File: src/rtl/adder_tree_seq_if.sv
// Operand stream in, reduced result out, for adder_tree_seq.
// master drives operands and result-ready; slave is the sequencer.
interface adder_tree_seq_if #(
    parameter int WIDTH = 17,
    parameter int ACC_W = 27,
    parameter int CNT_W = 16
);
    logic             in_valid;
    logic             in_ready;
    logic [WIDTH-1:0] in_data;
    logic             in_last;
    logic             out_valid;
    logic             out_ready;
    logic [ACC_W-1:0] out_sum;
    logic [CNT_W-1:0] out_count;
    logic             out_ovf;
    logic             busy;

    modport master (
        output in_valid, in_data, in_last, out_ready,
        input  in_ready, out_valid, out_sum, out_count, out_ovf, busy
    );

    modport slave (
        input  in_valid, in_data, in_last, out_ready,
        output in_ready, out_valid, out_sum, out_count, out_ovf, busy
    );
endinterface

File: src/rtl/adder_tree_seq.sv
// Stream reducer: collects operands four at a time into lane registers,
// sums them with one 4-input adder tree and accumulates into a wide register.
module AdderTree_unsigned #(
    parameter int WIDTH = 17
) (
    input  logic [3:0][WIDTH-1:0] operands,
    output logic [WIDTH+1:0]      sum
);
    logic [WIDTH:0] pair_lo;
    logic [WIDTH:0] pair_hi;

    assign pair_lo = {1'b0, operands[0]} + {1'b0, operands[1]};
    assign pair_hi = {1'b0, operands[2]} + {1'b0, operands[3]};
    assign sum     = {1'b0, pair_lo} + {1'b0, pair_hi};
endmodule

module adder_tree_seq_lane #(
    parameter int WIDTH = 17
) (
    input  logic             clk,
    input  logic             rst_n,
    input  logic             wr,
    input  logic             clr,
    input  logic [WIDTH-1:0] d,
    output logic [WIDTH-1:0] q
);
    // Cleared after every tree pass so unfilled lanes contribute zero.
    always_ff @(posedge clk) begin
        if (!rst_n || clr) q <= '0;
        else if (wr)       q <= d;
    end
endmodule

module adder_tree_seq #(
    parameter int WIDTH = 17,
    parameter int ACC_W = 27,
    parameter int CNT_W = 16
) (
    input logic              clk,
    input logic              rst_n,
    adder_tree_seq_if.slave  bus
);
    localparam int NUM_LANES = 4;

    typedef enum logic [1:0] {COLLECT, SUM, DONE} state_t;

    state_t                          state, state_nxt;
    logic [1:0]                      idx;
    logic [NUM_LANES-1:0][WIDTH-1:0] lanes;
    logic [NUM_LANES-1:0]            lane_wr;
    logic [ACC_W-1:0]                acc;
    logic [CNT_W-1:0]                count;
    logic                            ovf;
    logic                            last_seen;
    logic                            xfer;
    logic                            in_ready;
    logic                            out_valid;
    logic                            sum_en;
    logic                            out_xfer;
    logic [WIDTH+1:0]                tree_sum;
    logic [ACC_W:0]                  acc_add;

    assign xfer = bus.in_valid && (state == COLLECT);

    for (genvar g = 0; g < NUM_LANES; g++) begin : g_lane
        assign lane_wr[g] = xfer && (idx == 2'(g));
        adder_tree_seq_lane #(.WIDTH(WIDTH)) u_lane (
            .clk   (clk),
            .rst_n (rst_n),
            .wr    (lane_wr[g]),
            .clr   (sum_en),
            .d     (bus.in_data),
            .q     (lanes[g])
        );
    end

    AdderTree_unsigned #(.WIDTH(WIDTH)) u_tree (
        .operands (lanes),
        .sum      (tree_sum)
    );

    // Extra top bit of the add is the wrap indicator for the sticky flag.
    assign acc_add = {1'b0, acc} + (ACC_W+1)'(tree_sum);

    always_ff @(posedge clk) begin
        if (!rst_n) state <= COLLECT;
        else        state <= state_nxt;
    end

    always_comb begin
        state_nxt = state;
        in_ready  = 1'b0;
        out_valid = 1'b0;
        sum_en    = 1'b0;
        out_xfer  = 1'b0;
        unique case (state)
            COLLECT: begin
                in_ready = 1'b1;
                if (bus.in_valid && (idx == 2'd3 || bus.in_last)) state_nxt = SUM;
            end
            SUM: begin
                sum_en    = 1'b1;
                state_nxt = last_seen ? DONE : COLLECT;
            end
            DONE: begin
                out_valid = 1'b1;
                if (bus.out_ready) begin
                    out_xfer  = 1'b1;
                    state_nxt = COLLECT;
                end
            end
            default: state_nxt = COLLECT;
        endcase
    end

    always_ff @(posedge clk) begin
        if (!rst_n) begin
            idx       <= '0;
            acc       <= '0;
            count     <= '0;
            ovf       <= 1'b0;
            last_seen <= 1'b0;
        end else begin
            if (xfer) begin
                idx       <= idx + 2'd1;
                last_seen <= bus.in_last;
                if (count != '1) count <= count + CNT_W'(1);
            end
            if (sum_en) begin
                idx <= '0;
                acc <= acc_add[ACC_W-1:0];
                ovf <= ovf | acc_add[ACC_W];
            end
            if (out_xfer) begin
                acc       <= '0;
                count     <= '0;
                ovf       <= 1'b0;
                last_seen <= 1'b0;
            end
        end
    end

    assign bus.in_ready  = in_ready;
    assign bus.out_valid = out_valid;
    assign bus.out_sum   = acc;
    assign bus.out_count = count;
    assign bus.out_ovf   = ovf;
    assign bus.busy      = !(state == COLLECT && idx == 2'd0 && acc == '0);
endmodule

File: src/flat_wrapper.sv
// flat-port wrapper written by rule: the top's interface ports become plain ports
module adder_tree_seq_flat 
#(
    parameter int WIDTH = 17,
    parameter int ACC_W = 27,
    parameter int CNT_W = 16
)
  (clk, rst_n, bus_in_valid, bus_in_data, bus_in_last, bus_out_ready, bus_in_ready, bus_out_valid, bus_out_sum, bus_out_count, bus_out_ovf, bus_busy);
  adder_tree_seq_if #(.WIDTH(WIDTH), .ACC_W(ACC_W), .CNT_W(CNT_W)) bus_i ();
  input logic clk;
  input logic rst_n;
  input wire logic [$bits(bus_i.in_valid)-1:0] bus_in_valid;
  input wire logic [$bits(bus_i.in_data)-1:0] bus_in_data;
  input wire logic [$bits(bus_i.in_last)-1:0] bus_in_last;
  input wire logic [$bits(bus_i.out_ready)-1:0] bus_out_ready;
  output wire logic [$bits(bus_i.in_ready)-1:0] bus_in_ready;
  output wire logic [$bits(bus_i.out_valid)-1:0] bus_out_valid;
  output wire logic [$bits(bus_i.out_sum)-1:0] bus_out_sum;
  output wire logic [$bits(bus_i.out_count)-1:0] bus_out_count;
  output wire logic [$bits(bus_i.out_ovf)-1:0] bus_out_ovf;
  output wire logic [$bits(bus_i.busy)-1:0] bus_busy;
  assign bus_i.in_valid = bus_in_valid;
  assign bus_i.in_data = bus_in_data;
  assign bus_i.in_last = bus_in_last;
  assign bus_i.out_ready = bus_out_ready;
  assign bus_in_ready = bus_i.in_ready;
  assign bus_out_valid = bus_i.out_valid;
  assign bus_out_sum = bus_i.out_sum;
  assign bus_out_count = bus_i.out_count;
  assign bus_out_ovf = bus_i.out_ovf;
  assign bus_busy = bus_i.busy;
  adder_tree_seq #(.WIDTH(WIDTH), .ACC_W(ACC_W), .CNT_W(CNT_W)) u_core (.clk(clk), .rst_n(rst_n), .bus(bus_i));
endmodule
File: config.mk
export PLATFORM = ihp-sg13g2
export DESIGN_NAME = adder_tree_seq_flat
export DESIGN_NICKNAME = d
export VERILOG_FILES = /design/src/rtl/adder_tree_seq_if.sv /design/src/rtl/adder_tree_seq.sv /design/src/flat_wrapper.sv
export SDC_FILE = /design/constraint.sdc
export NUM_CORES = 1
export LEC_CHECK = 0
export ABC_AREA = 1
export BUFFER_PORTS_ARGS = -buffer_cell sg13g2_buf_2
export CAP_MARGIN = 10
export CORE_UTILIZATION = 50
export CTS_BUF_LIST = sg13g2_buf_8
export DETAILED_ROUTE_END_ITERATION = 8
export PLACE_DENSITY = 0.81
export SETUP_SLACK_MARGIN = 0.3
export SLEW_MARGIN = 40
export SYNTH_ARGS = -nofsm -noshare
export SYNTH_HDL_FRONTEND = slang
export SYNTH_SLANG_ARGS = --single-unit
export TNS_END_PERCENT = 30
File: constraint.sdc
create_clock -name clk -period 2.5 [get_ports clk]
set_clock_uncertainty 0.1 [all_clocks]
set_input_delay 0 -clock clk [delete_from_list [all_inputs] [get_ports clk]]
set_output_delay 0 -clock clk [all_outputs]
set_load 0.005 [all_outputs]
Yosys cells after proc, flatten, opt, wreduce, memory -nomap -nowiden
Cells that the tools add are included.

Add/sub/neg operators: 6. $mul: 0. Divide/modulo/power cells: 0. Order comparisons: 0. Eq/ne operators: 8. Shift operators: 0. Muxes and demuxes: 9. Bitwise operators: 2. Reduce and logical (&&, ||, !) cells: 19.

Operator list (count): $add 17x17->18 (2); $add 27x19->28 (1); $logic_not 27->1 (1); $add 18x18->19 (1); $add 16x1->16 const B (1); $ne 16x16->1 const B (1); $logic_and 1x1->1 (8); $eq 2x2->1 const B (3); $mux 2 (3); $pmux 2 s3 (1); $mux 1 (5); $eq 2x1->1 const B (2); $logic_not 2->1 (2); $ne 2x2->1 const B (2); $reduce_and 2->1 (2); $reduce_or 2->1 (2); $add 2x1->2 const B (1); $logic_not 1->1 (2); $logic_or 1x1->1 (2); $not 1->1 (1); $or 1x1->1 (1).

Flip-flop bits (word level): 117. Bits in latches: 0. Bits in writable memories: 0. Bits in read-only memories: 0. Bits of input ports: 22. Output and inout bits: 47. Logic and storage cells: 54. Memories kept: 0.

Depth between registers and ports, before layout
Depth in word-level cells: 5. Depth in mapped cells: 36. Depth with buffers taken out: 35.

By module
A second synthesis with hierarchy kept.

Cells, all modules: 1012. Area total of the unflattened synthesis: 14058.0 um2.

Modules (own cells, without submodules): adder_tree_seq_lane (instances 4, cells an instance 75, area each 1413.4 um2, sequential area each 832.8 um2); adder_tree_seq (instances 1, cells an instance 404, area each 5477.7 um2, sequential area each 2400.5 um2); AdderTree_unsigned (instances 1, cells an instance 308, area each 2926.6 um2, sequential area each 0.0 um2).

Worst setup path before layout
No wires, ideal clock.

Kind: flip-flop to flip-flop. Start point: register u_core.g_lane[3].u_lane.q[3]. End point: register u_core.acc[24], in the netlist u_core.bus.out_sum[24]. Library setup time: 0.116 ns. Arrival time: 2.418 ns. Data required time: 2.284 ns. Path slack: -0.134 ns. Cell stages (with the launch flop): 30. Buffers on the path: 1. Clock period less this slack: 2.634 ns. Cell sequence: dfrbpq_1 > xnor2_1 > xnor2_1 > xnor2_1 > xnor2_1 > xor2_1 > xor2_1 > xnor2_1 > nand2_2 > nand2_2 > nand2_2 > nand2_2 > nand2_2 > nand2_2 > nand3_1 > nand2_2 > nand3_1 > nand2_2 > nand2_2 > nand2_2 > nand2_2 > nand2_2 > nand2_2 > nand2_2 > nand3_1 > nand2_1 > nand3_1 > buf_4 > o21ai_1 > and2_1.

Word-level cells in the longest chain between the ends: 3.

RTL lines: start, declared (line adder_tree_seq.sv:25) `output logic [WIDTH-1:0] q`; start signal, assigned (line adder_tree_seq.sv:29) `if (!rst_n || clr) q <= '0;`; start signal, assigned (line adder_tree_seq.sv:30) `else if (wr) q <= d;`; $add 17x17->18 (line adder_tree_seq.sv:13) `assign pair_hi = {1'b0, operands[2]} + {1'b0, operands[3]};`; $add 18x18->19 (line adder_tree_seq.sv:14) `assign sum = {1'b0, pair_lo} + {1'b0, pair_hi};`; $add 27x19->28 (line adder_tree_seq.sv:83) `assign acc_add = {1'b0, acc} + (ACC_W+1)'(tree_sum);`; end signal, assigned (line adder_tree_seq.sv:131) `acc <= acc_add[ACC_W-1:0];`; end, declared (line adder_tree_seq.sv:51) `logic [ACC_W-1:0] acc;`.

No other way between the ends. A chain may end at the register's enable or synchronous reset.

Final worst setup path
Start point: register u_core.g_lane[2].u_lane.q[2]. End point: register u_core.acc[4], in the netlist u_core.bus.out_sum[4].

Word-level cells in the longest chain between the ends: 3.

RTL lines (line): start, declared (adder_tree_seq.sv:25); start signal, assigned (adder_tree_seq.sv:29); start signal, assigned (adder_tree_seq.sv:30); $add 17x17->18 (adder_tree_seq.sv:13); $add 18x18->19 (adder_tree_seq.sv:14); $add 27x19->28 (adder_tree_seq.sv:83).

No other way between the ends.

==> flow_results.org <==
** Detailed routing
- After the first detailed-routing iteration, the DRC count stood at ~540.
- After detailed routing, the average wire length per cell comes to between 20 and 25 um.
- Wire segments on Metal4 add up to slightly above 2000 um in the final route.
- Count of nets left with antenna violations after detail routing :: 0
- For this block, wires on Metal2 add up to about 16000 um.
- After detailed routing, the number of remaining DRC violations is 0.
- In the detailed route, the total length drawn on Metal3 is between 10000 and 15000 um.
- In the routed layout, each cell is associated on average with a via count of roughly 5.5.
- Post-Route WL :: 29700 um
- Vias :: 7809
- The first detailed-routing pass ran for 5 iterations.

** Floorplanning
- DIE HEIGHT :: 197 um
- Top-level I/O count :: 69
- Die area :: approximately 39000 sq um
- Initial cell density of the core :: 0.510
- Core Rows :: 42
- Die Width :: 197 um
- After floorplanning, the core was sized to cover 25600 sq um.
- The flow inserted 0 tap cells.

** Placed design
- Placed cell count :: 1239
- Buffers placed on the I/O ports in this run total 68.
- At the end of routability-driven placement, the weighted congestion stood at between 0.4 and 0.5.
- Detailed Place HPWL :: between 15000 and 20000 um

** Yosys
- After synthesis, the share of cell area in mux cells is 0.
- The most common cell in the synthesized netlist is sg13g2_a21oi_1.
- The synthesized design spends more area on one cell type than any other, namely sg13g2_dfrbpq_1.
- After synthesis, the most frequently instantiated cells are sg13g2_a21oi_1, sg13g2_dfrbpq_1, sg13g2_inv_1, sg13g2_nand2_1, sg13g2_o21ai_1.
- Area share of the largest cell type after synthesis :: 0.439
- Of the total synthesized cell area, the portion taken by XOR and XNOR cells is 0.100.
- Ranked by total cell area, the synthesized netlist is headed by sg13g2_dfrbpq_1, sg13g2_a21oi_1, sg13g2_xnor2_1, sg13g2_o21ai_1, sg13g2_nand2_1.
- Each instance of the synthesized netlist takes up on average about 14 sq um.
- Gate count of the mapped netlist :: 950
- Synth Cell Area :: between 10000 and 15000 sq um
- After synthesis, the netlist uses 28 different library cells.
- Flip-flop and latch count after synthesis :: 117
- Synthesized-area fraction occupied by ao, oa, aoi and oai cells :: 0.174
- Primary flip-flop cell chosen by synthesis mapping :: sg13g2_dfrbpq_1
- Main combinational cell family by area after synthesis :: simple AND/OR/NAND/NOR gates
- Number of warnings reported in the yosys synthesis log :: 1
- Of the synthesized area, sequential elements account for 0.439.
- Of the total synthesized cell area, the portion taken by AND, OR, NAND and NOR gates is 0.218.

** Setup path
- Kind of capture point of the worst setup path :: register
- Data arrival time of the critical path :: 3.26 ns
- Largest delay contributor family on the critical path :: buffers and inverters
- CP max stage cell :: sg13g2_dfrbpq_2
- The worst setup path is of the register to register kind.
- In this run the worst setup path begins at u_core.g_lane[2].u_lane.q[2].
- Highest cell delay on the worst timing path :: between 0.2 and 0.25 ns
- The number of buffers and inverters on the critical path is 22.
- Startpoint type of the worst setup path :: register
- Along the worst path, the maximum fanout reaches 3.
- STA puts the critical path data required time at ~2.6 ns.
- The most numerous cell type found on the critical path is sg13g2_buf_1.
- Startpoint of the worst-slack reg-to-reg timing path :: u_core.g_lane[2].u_lane.q[2]

** CTS
- Buffers from clock root to sink, at most :: 3
- The clock net in this run drives a total of 117 sinks.
- Buffer cell driving the clock tree root :: sg13g2_buf_8
- TritonCTS built the clock tree.
- H-tree level count :: 5
- TritonCTS created about 50 clock buffers.
- Clock transition at path regs :: ~0.03 ns
- At the later pin of the worst-skew pair, clock insertion delay measures roughly 0.3 ns.

** Finish
- Post-route insts no fill :: about 1400
- Layout Area Growth over Synthesis :: 35.9%
- Of the cells placed in the final design, the portion with a size suffix greater than 1 is 0.138.
- The number of antenna diodes in the final layout is 0.
- Number of nets in the final layout :: between 1000 and 1500
- Measured on the finished design, the core utilization comes to 0.693.
- The filler cells instantiated in the layout total around 1200.

** Global routing
- The number of antenna violations at the first check in global routing came to 0.
- Via count of the first global-routing pass :: approximately 7300
- Total track usage :: 0.0980
- Sum of overflow across all layers after global routing :: 0
- Global-route wire length before repair :: approximately 45000 um
- Entering global routing, the biggest net connects 17 pins.

** Timing
- Setup repair after global routing could not meet its margin everywhere.
- For the pin with the worst max-slew slack, the measured transition is between 0.4 and 0.5 ns.
- The total count of max-transition violations in the final report was 0.
- Ratio of final minimum period to clock period :: 1.28
- Worst setup slack after layout :: -0.691 ns
- Final worst path period need :: between 3 and 4 ns
- Worst relative slew slack :: 0.803
- Setup violations remaining at the end of the flow were counted as 21.
- The max-fanout violation count came to 1.
- Timing-limited maximum frequency :: 0.313 GHz
- Final Hold Fails :: 0

** Run status
- The checks that failed: max-fanout violations, negative setup slack.
- The flow ran to the end, but the final reports show violations.

** Hold path
- Tightest Hold Check Type :: primary input to register
- In this run the most critical hold path is launched from bus_in_data[1].

** Run
- Max-cap viol count :: 0

** Power and ir drop
- Worst IR drop on VDD :: approximately 0.012 V
- Power per cell area :: roughly 310 nW/um^2
- After layout, the design draws a total of 5.48 mW.
- Leakage power figure :: about 610 nW
## worst min-delay path, stage by stage
cell                  delay, ns
sg13g2_dlygate4sd3_1       0.36
sg13g2_buf_2               0.09
sg13g2_inv_1               0.03
sg13g2_a21oi_1             0.05
## power by group
group          total, mW  switching, mW  internal, mW
registers           2.68         0.0485          2.63
clock network       2.13          0.691          1.44
logic              0.663          0.379         0.284
total               5.48           1.12          4.36
## through the flow
stage	setup WS, ns	setup TNS, ns	hold WS [ns]	instance area (sq um)
6_report	-0.691	-9.37	0.175	17700
5_1_grt	-0.887	-13.73	0.151	17700
4_1_cts	-0.269	-2.75	0.156	17400
3_5_place_dp	-0.315	-2.62	0.0944	15300
3_3_place_gp	-0.164	-1.19	0.0914	15300
2_1_floorplan	-0.124	-0.599	-0.000494	13900
## area by class of cell
type / count / area [sq um] / area share
sequential: 117 / 5740 / 0.324
inverter: 116 / 644 / 0.0363
tie: 117 / 849 / 0.0479
clock inverter: 11 / 59.9 / 0.00337
clock buffer: 49 / 1160 / 0.0651
multi-input combinational: 681 / 6550 / 0.369
timing repair buffer: 326 / 2740 / 0.154
## what timing repair did
item,4_1_cts,5_1_grt
gates resized for setup,17,35
pin swaps,13,19
hold endpoints to repair,75,0
setup buffers,67,27
cloned,0,0
hold buffers,24,0
endpoints found under the setup margin,20,30
## flip-flops by register name, summed over array words and instances, names as in the netlist
name,flops
u_core.last_seen,1
u_core.bus.out_sum,27
u_core.g_lane.u_lane.q,68
u_core.bus.out_ovf,1
u_core.state,2
u_core.bus.out_count,16
u_core.idx,2
## kinds of logic (layout without fill, tap and decap cells)
| kind of cell | count (synthesis) | after routing |
|---|---|---|
| AND/OR/NAND/NOR | 341 | 341 |
| AO/OA/AOI/OAI | 250 | 250 |
| buffers and inverters | 151 | 502 |
| flip-flops | 117 | 117 |
| XOR/XNOR | 90 | 90 |
| other | 1 | 117 |
## final timing paths
kind,endpoint,slack (ns),cells after the start
min,u_core.g_lane[0].u_lane.q[1],0.18,4
max,u_core.bus.out_sum[4],-0.69,32
min reg2reg,u_core.g_lane[2].u_lane.q[6],0.20,2
max reg2reg,u_core.bus.out_sum[4],-0.69,32
## metal layers
metal,global-route usage,share of wire,vias to the layer above
Metal1,-,-,4003
Metal3,0.146,0.40,335
Metal2,0.257,0.52,3461
Metal5,0,0.0028,-
Metal4,0.00172,0.069,10
## cells in the final DEF, fill, tap and decap left out, drive strengths merged, types with 17 or more instances in the layout
cell type / count
o21ai: 101
xnor2: 67
inv: 127
nand2b: 17
nor2b: 32
nand2: 132
a21oi: 149
nand3: 37
nor3: 22
buf: 351
nor2: 75
dfrbpq: 117
dlygate4sd3: 24
xor2: 23
tiehi: 117
No activity file was read; power rests on OpenSTA's default activity.
